==> src/rtl/alu_pkg.sv <==
// alu_pkg: shared opcodes, FSM states and width defaults for the ALU arbiter
package alu_pkg;
  localparam int DATA_W_DEF = 16;
  localparam int RES_W_DEF = 32;
  localparam logic [2:0] OP_ADD  = 3'b000;
  localparam logic [2:0] OP_SUB  = 3'b001;
  localparam logic [2:0] OP_MUL  = 3'b010;
  localparam logic [2:0] OP_DIV  = 3'b011;
  localparam logic [2:0] OP_OR   = 3'b100;
  localparam logic [2:0] OP_AND  = 3'b101;
  localparam logic [2:0] OP_NOT1 = 3'b110;
  localparam logic [2:0] OP_NOT2 = 3'b111;
  typedef enum logic [1:0] {IDLE = 2'd0, EXEC = 2'd1, RESP = 2'd2} state_t;
endpackage

==> src/rtl/alu_arbiter_rr_arb2.sv <==
// rr_arb2: two-way round-robin grant whose pointer favours the loser after every accepted grant
module rr_arb2 (
  input  logic       clk,
  input  logic       rst_n,
  input  logic       en,
  input  logic [1:0] req,
  output logic [1:0] gnt
);
  logic ptr_q;
  logic ptr_d;
  assign gnt = !en ? 2'b00 : (&req) ? (ptr_q ? 2'b10 : 2'b01) : req;
  assign ptr_d = (|gnt) ? gnt[0] : ptr_q;
  always_ff @(posedge clk) ptr_q <= !rst_n ? 1'b0 : ptr_d;
endmodule

==> src/rtl/alu_arbiter.sv <==
// alu_arbiter: round-robin sequencer sharing one combinational ALU between two requesters
module alu_arbiter
  import alu_pkg::*;
#(
  parameter int DATA_W = DATA_W_DEF,
  parameter int RES_W = RES_W_DEF,
  parameter int EXEC_CYCLES = 2
) (
  input  logic              clk,
  input  logic              rst_n,
  input  logic              req0_valid,
  output logic              req0_ready,
  input  logic [DATA_W-1:0] req0_inp1,
  input  logic [DATA_W-1:0] req0_inp2,
  input  logic [2:0]        req0_opcode,
  input  logic              req1_valid,
  output logic              req1_ready,
  input  logic [DATA_W-1:0] req1_inp1,
  input  logic [DATA_W-1:0] req1_inp2,
  input  logic [2:0]        req1_opcode,
  output logic [DATA_W-1:0] alu_inp1,
  output logic [DATA_W-1:0] alu_inp2,
  output logic [2:0]        alu_opcode,
  input  logic [RES_W-1:0]  alu_result,
  output logic              rsp_valid,
  input  logic              rsp_ready,
  output logic              rsp_id,
  output logic [RES_W-1:0]  rsp_result,
  output logic              rsp_err,
  output logic              busy
);
  state_t            state_q;
  logic [3:0]        cnt_q;
  logic [DATA_W-1:0] inp1_q, inp2_q;
  logic [2:0]        op_q;
  logic              rsp_valid_q, rsp_id_q, rsp_err_q;
  logic [RES_W-1:0]  rsp_result_q;
  logic [1:0]        gnt;
  logic              div0;
  rr_arb2 u_arb (
    .clk   (clk),
    .rst_n (rst_n),
    .en    (state_q == IDLE),
    .req   ({req1_valid, req0_valid}),
    .gnt   (gnt)
  );
  assign div0 = op_q == OP_DIV && inp2_q == '0;
  always_ff @(posedge clk) begin
    if (!rst_n) begin
      state_q      <= IDLE;
      cnt_q        <= '0;
      inp1_q       <= '0;
      inp2_q       <= '0;
      op_q         <= '0;
      rsp_valid_q  <= 1'b0;
      rsp_id_q     <= 1'b0;
      rsp_err_q    <= 1'b0;
      rsp_result_q <= '0;
    end else begin
      case (state_q)
        IDLE: if (|gnt) begin
          inp1_q   <= gnt[1] ? req1_inp1 : req0_inp1;
          inp2_q   <= gnt[1] ? req1_inp2 : req0_inp2;
          op_q     <= gnt[1] ? req1_opcode : req0_opcode;
          rsp_id_q <= gnt[1];
          cnt_q    <= 4'(EXEC_CYCLES - 1);
          state_q  <= EXEC;
        end
        EXEC: if (cnt_q == '0) begin
          rsp_result_q <= div0 ? '0 : alu_result;
          rsp_err_q    <= div0;
          rsp_valid_q  <= 1'b1;
          state_q      <= RESP;
        end else begin
          cnt_q <= cnt_q - 4'd1;
        end
        RESP: if (rsp_ready) begin
          rsp_valid_q <= 1'b0;
          state_q     <= IDLE;
        end
        default: state_q <= IDLE;
      endcase
    end
  end
  assign req0_ready = gnt[0];
  assign req1_ready = gnt[1];
  assign alu_inp1   = inp1_q;
  assign alu_inp2   = inp2_q;
  assign alu_opcode = op_q;
  assign rsp_valid  = rsp_valid_q;
  assign rsp_id     = rsp_id_q;
  assign rsp_err    = rsp_err_q;
  assign rsp_result = rsp_result_q;
  assign busy       = state_q != IDLE;
endmodule
==> config.mk <==
export PLATFORM = ihp-sg13g2
export DESIGN_NAME = alu_arbiter
export DESIGN_NICKNAME = d
export VERILOG_FILES = /design/src/rtl/alu_pkg.sv /design/src/rtl/alu_arbiter_rr_arb2.sv /design/src/rtl/alu_arbiter.sv
export SDC_FILE = /design/constraint.sdc
export NUM_CORES = 1
export LEC_CHECK = 0
export CAP_MARGIN = 20
export CORE_MARGIN = 24
export CORE_UTILIZATION = 50
export DETAILED_ROUTE_END_ITERATION = 12
export DONT_BUFFER_PORTS = 1
export PLACE_DENSITY = 0.68
export SLEW_MARGIN = 25
export SYNTH_ARGS = -nofsm -noshare
export SYNTH_HDL_FRONTEND = slang
export SYNTH_SLANG_ARGS = --single-unit
==> constraint.sdc <==
create_clock -name clk -period 1.7 [get_ports clk]
set_input_delay 0.17 -clock clk [delete_from_list [all_inputs] [get_ports clk]]
set_output_delay 0.17 -clock clk [all_outputs]
set_load 0.05 [all_outputs]
Word-level counts from Yosys, hierarchy flattened
Cells that the tools add are included.
{"block": "totals", "romBits": 0, "out_inout_bits": 73, "register_bits": 77, "input_bits": 107, "ramBits": 0, "word_cells": 49, "latch_bits": 0, "mem_count": 0}
{"block": "op_classes", "n_addsub": 1, "n_reduce_logical": 14, "n_mux": 17, "n_lt_le_gt_ge": 0, "eq_ne": 7, "div": 0, "n_mul": 0, "n_shift": 0, "bitwise_logic": 0}
{"operator": "two-way mux 16 bit", "n": 2}
{"operator": "two-way mux 32 bit", "n": 1}
{"operator": "logical NOT 16 bit", "n": 1}
{"operator": "two-way mux 2 bit", "n": 6}
{"operator": "AND reduction 3 bit", "n": 3}
{"operator": "two-way mux 4 bit", "n": 2}
{"operator": "inequality test 2 bit, second input constant", "n": 4}
{"operator": "case mux 4 bit (2 select lines)", "n": 1}
{"operator": "case mux 2 bit (3 select lines)", "n": 1}
{"operator": "AND reduction 2 bit", "n": 3}
{"operator": "nonzero test 2 bit", "n": 3}
{"operator": "logical NOT 4 bit", "n": 1}
{"operator": "subtractor 4 x 1 -> 4 bit, second input constant", "n": 1}
{"operator": "equality test 3 x 2 -> 1 bit, second input constant", "n": 1}
{"operator": "two-way mux 3 bit", "n": 1}
{"operator": "equality test 2 x 1 -> 1 bit, second input constant", "n": 1}
{"operator": "equality test 2 bit, second input constant", "n": 1}
{"operator": "logical NOT 2 bit", "n": 1}
{"operator": "two-way mux 1 bit", "n": 2}
{"operator": "case mux 1 bit (2 select lines)", "n": 1}
{"operator": "OR reduction 2 bit", "n": 1}
{"operator": "logical AND 1 bit", "n": 1}

Longest topological paths before layout
Gate-level depths: netlist of run 1.
{"block": "logic_depth", "ltp_word": 6, "mapped_depth": 6, "ltp_nobuf": 4}

Cells and area by module
Synthesis of run 1 repeated with hierarchy kept, for this count alone.
{"block": "hier_totals", "cells_unflattened": 412, "area_unflattened_um2": 7183.2}
{"module": "alu_arbiter", "cells_per_inst": 402, "seq_area_each_um2": 3723.1, "n_inst": 1, "area_per_inst_um2": 7054.3}
{"module": "rr_arb2", "cells_per_inst": 10, "seq_area_each_um2": 49.0, "n_inst": 1, "area_per_inst_um2": 128.8}

Worst setup path after synthesis of run 1
No wires, ideal clock.
{"block": "synth_timing", "kind": "flip-flop to flip-flop", "from": "reg inp2_q[1], in the netlist alu_inp2[1]", "to": "reg rsp_result_q[0], in the netlist rsp_result[0]", "setup_ns": 0.122, "period_less_slack_ns": 1.300, "setup_slack_ns": 0.400, "n_path_buf": 1, "arrival_time_ns": 1.178, "path_stages_with_launch": 6, "required_ns": 1.578, "cell_sequence": "dfrbpq_1 -> nor4_2 -> nand4_1 -> nor4_2 -> buf_8 -> o21ai_1"}
{"block": "synth_via", "elab_chain_cells": 3}
{"element": "from (decl)", "line_no": "alu_arbiter.sv:34", "source": "logic [DATA_W-1:0] inp1_q, inp2_q;"}
{"element": "from (signal assigned)", "line_no": "alu_arbiter.sv:63", "source": "inp2_q <= gnt[1] ? req1_inp2 : req0_inp2;"}
{"element": "logical NOT 16 bit", "line_no": "alu_arbiter.sv:47", "source": "assign div0 = op_q == OP_DIV && inp2_q == '0;"}
{"element": "logical AND 1 bit", "line_no": "alu_arbiter.sv:47"}
{"element": "two-way mux 32 bit", "line_no": "alu_arbiter.sv:70", "source": "rsp_result_q <= div0 ? '0 : alu_result;"}
{"element": "to (signal assigned)", "line_no": "alu_arbiter.sv:70"}
{"element": "to (decl)", "line_no": "alu_arbiter.sv:37", "source": "logic [RES_W-1:0] rsp_result_q;"}
No other way between the ends.
A chain may end at the register's enable or synchronous reset.

Final worst setup path of run 1
{"block": "layout_timing", "from": "reg state_q[0]", "to": "reg rsp_result_q[2], in the netlist rsp_result[2]"}
{"block": "layout_via", "elab_chain_cells": 2}
{"element": "from (decl)", "line_no": "alu_arbiter.sv:32", "source": "state_t state_q;"}
{"element": "from (signal assigned)", "line_no": "alu_arbiter.sv:50", "source": "state_q <= IDLE;"}
{"element": "from (signal assigned)", "line_no": "alu_arbiter.sv:67", "source": "state_q <= EXEC;"}
{"element": "from (signal assigned)", "line_no": "alu_arbiter.sv:73", "source": "state_q <= RESP;"}
{"element": "equality test 2 x 1 -> 1 bit", "line_no": "alu_arbiter.sv:60", "source": "case (state_q)"}
{"element": "AND reduction 2 bit (no line)"}
No other way between the ends.

==> reports/results.tsv, run 1 <==
stage	metric	value	unit
status	status	complete, but fails checks	
status	failing checks	fanout limit	
layout	Layout area overhead	29.2	%
timing	clk_skew	3.43	ps
timing	final setup fails	0	
critical_path	CP required	1910	ps
layout	ant diodes	0	
placement	placed cell count	538	
power_and_ir_drop	worst IR drop on VDD	6.58	mV
logic_synthesis	cell area after synthesis	0.00717	sq mm
logic_synthesis	Seq/Total Area, Yosys	52.6	%
placement	Port Buffer Count	0	
layout	commonest non-fill, non-tap cells in the layout	80 x inv_1, 77 x dfrbpq_1, 77 x tiehi	
timing	Slew Limit Fails	0	
critical_path	Arr. time, crit path	1890	ps
logic_synthesis	syn_area_per_cell	16.2	sq um
layout	final core utilization	66.1	%
layout	fin nets	733	
min_path	Worst Hold Class	input port to register	
floorplanning	I/O Pins	180	
grt	antenna violations before repair	0	
placement	worst slack, placed	362	ps
critical_path	delay-heaviest family, CP	buffers and inverters	
layout	fin cells	627	
critical_path	CP max-delay cell	dlygate4sd3_1	
min_path	Hold Startpoint	rsp_ready	
critical_path	CP Depth	7	
grt	GRT Total Usage	8.99	%
power_and_ir_drop	pwr dens	539	mW/mm^2
timing	Slew HR	87.9	%
clocking	clk root buf	buf_4	
critical_path	Largest stage delay, worst path	410	ps
grt	vias in the first global route	3742	
critical_path	Buf/Inv on CP	3	
grt	largest net degree at the start of global routing	38	
power_and_ir_drop	overall power	0.00499	W
route	drt pass-1 iters	4	
floorplanning	DIE WIDTH	168	um
timing	period utilisation layout	99.1	%
grt	first-pass GRT wire length	28.3	mm
clocking	CTS tree	done	
critical_path	critical path startpoint category	register	
route	# DRC	0	
clocking	clock transition at the registers of the reported paths	30	ps
critical_path	r2r worst-path depth	7	
floorplanning	die area	0.0281	sq mm
timing	Fmax achieved	594	MHz
route	wire length on Metal3	8.89	mm
clocking	CTS buffer count	17	
critical_path	CP Class	register to register	
critical_path	CP Max Fanout	8	
layout	fraction of layout cells with a size suffix above 1	5.26	%
route	final WL	19.0	mm
route	Metal4 wire length	429	um
grt	grt total ovfl	0	
critical_path	FF-to-FF End	rsp_result[2]$_SDFFE_PN0P_	
power_and_ir_drop	Lkg Pwr	356	nW
floorplanning	# rows	31	
logic_synthesis	Synth Register Bits	77	
timing	pins over their fanout limit	1	
layout	commonest non-fill, non-tap cell in the layout	inv_1	
critical_path	crit end category	register	
clocking	Worst-Skew Late Latency	330	ps
route	routed len/inst	30.4	um
logic_synthesis	Synth cell types	24	
route	via/cell ratio	5.80	
clocking	clock sinks	77	
floorplanning	tap cells	0	
timing	worst-margin pin slew	303	ps
min_path	Hold Crit Depth	3	
job	maxcap violations	0	
route	DRT Metal2 WL	9.71	mm
clocking	clock buffer depth	2	
timing	crit path time final	1680	ps
critical_path	critical path, cell by cell	nor2b_2 -> and2_1 -> buf_2 -> buf_1 -> nand3_1 -> o21ai_1 -> dlygate4sd3_1	
min_path	Hold EP	state_q[1]$_SDFFE_PN0P_	
route	vias post-DR	3635	
floorplanning	Starting Density	51.2	%
route	Top Layer Used	Metal5	
placement	GPL Wtd Cong	0.597	
critical_path	R2R Path Start	state_q[0]$_SDFFE_PN0P_	
logic_synthesis	Ys Warns	1	
floorplanning	Core Region	0.0140	sq mm
floorplanning	die height	168	um
critical_path	r2r setup slk	20	ps
timing	worst setup margin	15.8	ps
placement	Post-DP HPWL	13.2	mm
timing	Hold Fails Final Rpt	0	
clocking	H-tree Lvls	4	
logic_synthesis	synthesized instance count	442	
route	Routed Antenna Nets	0	
route	iteration-0 DRC count of the detailed router	225	
[cell families after synthesis]
| logic type | count (synthesis) | share of synthesized area, % |
|---|---|---|
| AOI/OAI and AO/OA | 117 | 14.9 |
| buffers and inverters | 111 | 10.2 |
| and+or+nand+nor | 101 | 13.4 |
| DFF | 77 | 52.6 |
| muxes | 35 | 8.86 |
| other | 1 | 0.101 |
[sequential cells by signal (all words and copies together), names as in the netlist]
signal       count
rsp_result      32
alu_inp1        16
alu_inp2        16
cnt_q            4
alu_opcode       3
state_q          2
rsp_err          1
rsp_id           1
rsp_valid        1
u_arb.ptr_q      1
[worst register-to-register path: stages, from the launching register on]
cell	delay [ps]
dfrbpq_1	240
nor2b_2	160
and2_1	150
buf_2	150
buf_1	150
nand3_1	140
o21ai_1	150
dlygate4sd3_1	410
[layout make-up]
cell class	instances	area, sq um
fillers	672	4750
flip-flops and latches	77	3770
multi-input cells	253	2680
repair buffers	123	1420
tie cells	77	559
inverters	77	419
clock buffers	17	392
clock inverters	3	16.3
[layer usage]
layer / vias up / GRT usage (%)
Metal3: 92 / 14.8
Metal1: 1835 / -
Metal5: - / 0
Metal4: 2 / 0
Metal2: 1706 / 22.0
[cells in the mapped netlist]
cell type | number | area share (%)
a21o_1 | 1 | 0.18
a21oi_1 | 44 | 5.6
and2_1 | 3 | 0.38
and3_1 | 1 | 0.18
buf_1 | 24 | 2.4
buf_2 | 7 | 0.89
buf_8 | 3 | 0.99
dfrbpq_1 | 77 | 53
inv_1 | 77 | 5.8
mux2_1 | 35 | 8.9
nand2_1 | 4 | 0.41
nand2_2 | 1 | 0.15
nand2b_1 | 2 | 0.25
nand3_1 | 67 | 8.5
nand3b_1 | 2 | 0.35
nand4_1 | 1 | 0.15
nor2_1 | 6 | 0.61
nor2b_1 | 3 | 0.38
nor3_1 | 1 | 0.13
nor4_1 | 4 | 0.61
nor4_2 | 3 | 0.91
o21ai_1 | 72 | 9.1
or2_1 | 3 | 0.38
tiehi | 1 | 0.10
[worst max path at each step]
stage	startpoint	endpoint	slack, ps
floorplan	alu_inp2[1]$_SDFFE_PN0P_	rsp_result[0]$_SDFFE_PN0P_	400
CTS	cnt_q[0]$_SDFFE_PN0P_	rsp_result[27]$_SDFFE_PN0P_	20
global route	state_q[0]$_SDFFE_PN0P_	rsp_result[2]$_SDFFE_PN0P_	-50
global placement	cnt_q[0]$_SDFFE_PN0P_	rsp_result[25]$_SDFFE_PN0P_	400
detailed placement	cnt_q[0]$_SDFFE_PN0P_	rsp_result[25]$_SDFFE_PN0P_	360
finish	state_q[0]$_SDFFE_PN0P_	rsp_result[2]$_SDFFE_PN0P_	20
[stage by stage]
step	setup TNS, ps	area (sq um)	hold slack [ps]
3_5_place_dp	0	7810	283
5_1_grt	-48.7	9260	0.207
4_1_cts	0	9140	8.80
6_report	0	9260	18.6
2_1_floorplan	0	7720	272
3_3_place_gp	0	7810	280
[report_power, final]
part,internal [W],switching (W)
sequential,0.00272,0.000330
combinational,0.000303,0.000452
clock,0.000713,0.000471
total,0.00374,0.00125
[timing repair]
item | in CTS | in global routing
setup buffers | 0 | 4
hold buffers | 56 | 0
hold endpoints to repair | 44 | 0
gates resized for setup | 0 | 6
setup endpoints to repair | 0 | 15
Power figures use the tool's default switching activity.
==> inputs of run 2 (changes only) <==
--- a/config.mk
+++ b/config.mk
@@ -6,11 +6,12 @@
 export NUM_CORES = 1
 export LEC_CHECK = 0
 export CAP_MARGIN = 20
-export CORE_MARGIN = 24
+export CORE_MARGIN = 20
 export CORE_UTILIZATION = 50
+export CTS_CLUSTER_SIZE = 8
 export DETAILED_ROUTE_END_ITERATION = 12
 export DONT_BUFFER_PORTS = 1
-export PLACE_DENSITY = 0.68
+export PLACE_DENSITY = 0.7
 export SLEW_MARGIN = 25
 export SYNTH_ARGS = -nofsm -noshare
 export SYNTH_HDL_FRONTEND = slang
==> run 2 against run 1 <==
  * The run still ends with fanout limit unresolved
  * Combinational power rose by 3.4%
  * Worst hold slack got worse by 4.4 ps
  * Core utilization rose by 2.8 points
  * Clock-buffer cell count did not move
  * Sequential power barely moved
  * Clock skew rose by 1.4 ps
  * Via count rose by 0.85%
  * Global-route usage rose by 0.36 points
  * Final cell count rose by 0.64%
  * Wire length fell by 1.7%
  * Sequential share of layout area fell by 0.37 points
  * Largest cell class unchanged
  * Highest routed layer is now Metal4
==> reports/results.tsv, run 2 (same netlist as run 1, synthesis figures left out) <==
stage	metric	value	unit	change
critical_path	Largest stage delay, worst path	390	ps	-20 ps
clocking	CTS tree	done		
floorplanning	Core Region	0.0136	sq mm	-3.2%
route	iteration-0 DRC count of the detailed router	257		+14%
route	via/cell ratio	5.81		+0.21%
layout	final core utilization	68.9	%	+2.8 points
critical_path	crit end category	register		
min_path	Hold Startpoint	rst_n		
timing	Fmax achieved	634	MHz	+6.8%
critical_path	CP Max Fanout	8		unchanged
layout	fin nets	737		+0.55%
clocking	CTS buffer count	17		unchanged
timing	final setup fails	0		unchanged
clocking	clk root buf	buf_4		
floorplanning	I/O Pins	180		unchanged
min_path	Hold EP	rsp_err$_SDFFE_PN0P_		
timing	clk_skew	4.83	ps	+1.40 ps
critical_path	r2r worst-path depth	6		-1
power_and_ir_drop	overall power	0.00502	W	+0.67%
layout	max reg flops	32		unchanged
layout	final instance area	0.00934	sq mm	+0.92%
layout	commonest non-fill, non-tap cell in the layout	inv_1		
timing	RSZ-0062 raised after global routing	no		
min_path	Worst Hold Class	input port to register		
timing	hold slack	14.2	ps	-4.41 ps
floorplanning	tap cells	0		unchanged
floorplanning	die height	160	um	-4.8%
timing	pins over their fanout limit	1		unchanged
critical_path	critical path startpoint category	register		
layout	ant diodes	0		unchanged
timing	Slew HR	86.0	%	-1.9 points
critical_path	R2R Path Start	cnt_q[1]$_SDFFE_PN0P_		
timing	Hold Fails Final Rpt	0		unchanged
layout	commonest non-fill, non-tap cells in the layout	80 x inv_1, 77 x dfrbpq_1, 77 x tiehi		
critical_path	critical path, cell by cell	nor4_2 -> nand2_1 -> buf_1 -> nand3_1 -> o21ai_1 -> dlygate4sd3_1		
timing	Slew Limit Fails	0		unchanged
critical_path	CP max-delay cell	dlygate4sd3_1		
critical_path	CP required	1910	ps	about the same
clocking	Worst-Skew Late Latency	330	ps	about the same
floorplanning	# rows	30		-3.2%
clocking	clock buffer depth	2		unchanged
grt	largest net degree at the start of global routing	42		+11%
route	final WL	18.7	mm	-1.7%
route	vias post-DR	3666		+0.85%
placement	Post-DP HPWL	12.6	mm	-4.9%
timing	worst-margin pin slew	351	ps	+48.3 ps
grt	vias in the first global route	3659		-2.2%
timing	period utilisation layout	92.8	%	-6.3 points
clocking	clock sinks	77		unchanged
status	failing checks	fanout limit		
grt	antenna violations before repair	0		unchanged
critical_path	Arr. time, crit path	1790	ps	-100 ps
critical_path	delay-heaviest family, CP	buffers and inverters		
critical_path	CP Class	register to register		
critical_path	FF-to-FF End	rsp_result[13]$_SDFFE_PN0P_		
layout	Layout area overhead	30.4	%	
layout	fraction of layout cells with a size suffix above 1	5.86	%	+0.60 points
placement	Port Buffer Count	0		unchanged
timing	Fin Setup TNS	0	ps	unchanged
route	Routed Antenna Nets	0		unchanged
critical_path	Buf/Inv on CP	2		-1
floorplanning	DIE WIDTH	160	um	-4.8%
job	maxcap violations	0		unchanged
floorplanning	die area	0.0255	sq mm	-9.3%
route	# DRC	0		unchanged
power_and_ir_drop	worst IR drop on VDD	8.99	mV	+37%
min_path	Hold Crit Depth	2		-1
route	routed len/inst	29.7	um	-2.3%
power_and_ir_drop	Lkg Pwr	329	nW	-7.6%
clocking	H-tree Lvls	4		unchanged
clocking	clock transition at the registers of the reported paths	30	ps	about the same
floorplanning	Starting Density	52.9	%	+1.7 points
power_and_ir_drop	pwr dens	538	mW/mm^2	-0.25%
grt	first-pass GRT wire length	26.4	mm	-6.7%
placement	dpl cell area	0.00792	sq mm	+1.4%
critical_path	r2r setup slk	120	ps	+110 ps
placement	GPL Wtd Cong	0.605		+1.4%
grt	GRT Total Usage	9.35	%	+0.36 points
grt	grt total ovfl	0		unchanged
route	drt pass-1 iters	4		unchanged
timing	crit path time final	1580	ps	-107 ps
status	status	complete, but fails checks		
-- run 2: area by class of cell --
type                       instances  area (sq um)
inverter                          77           419
clock buffer                      17           392
fill                             623          4210
tie                               77           559
clock inverter                     3          16.3
sequential                        77          3770
timing repair buffer             127          1520
multi-input combinational        253          2660
-- run 2: where the power goes --
part	total (W)	internal [W]	switching [W]
combinational	0.000781	0.000324	0.000457
sequential	0.00305	0.00272	0.000332
clock	0.00119	0.000714	0.000476
total	0.00502	0.00376	0.00126
-- run 2: metal layers --
| layer | wire length [um] | global-route usage [%] | up-vias |
|---|---|---|---|
| Metal1 | - | - | 1846 |
| Metal2 | 9020 | 23.0 | 1669 |
| Metal5 | 0 | 0 | - |
| Metal4 | 1050 | 0.106 | 0 |
| Metal3 | 8640 | 15.2 | 151 |
-- run 2: repair_timing --
action	4_1_cts	5_1_grt
hold buffers	52	1
hold endpoints to repair	57	1
resized for setup	0	3
setup buffers	0	4
setup endpoints to repair	0	13
-- run 2: worst reg2reg max path, stage delays in order (launching register included) --
cell           delay [ps]
dfrbpq_1              210
nor4_2                200
nand2_1               300
buf_1                 210
nand3_1                90
o21ai_1                70
dlygate4sd3_1         390
-- run 2: how the worst max path moves through the flow --
stage	end	slack, ps	cells past startpoint	from
floorplan	rsp_result[0]$_SDFFE_PN0P_	400	5	alu_inp2[1]$_SDFFE_PN0P_
global placement	rsp_result[20]$_SDFFE_PN0P_	350	6	cnt_q[0]$_SDFFE_PN0P_
detailed placement	rsp_result[19]$_SDFFE_PN0P_	350	6	cnt_q[0]$_SDFFE_PN0P_
CTS	rsp_result[10]$_SDFFE_PN0P_	20	7	cnt_q[0]$_SDFFE_PN0P_
global route	rsp_result[20]$_SDFFE_PN0P_	20	8	rst_n
finish	rsp_result[13]$_SDFFE_PN0P_	120	6	cnt_q[1]$_SDFFE_PN0P_
-- run 2: metrics by stage --
stage / setup slack (ps) / cells
after floorplan: 400 / 518
after global placement: 351 / 541
after detailed placement: 348 / 541
after CTS: 19.6 / 613
after global routing: 15.4 / 631
final: 123 / 631
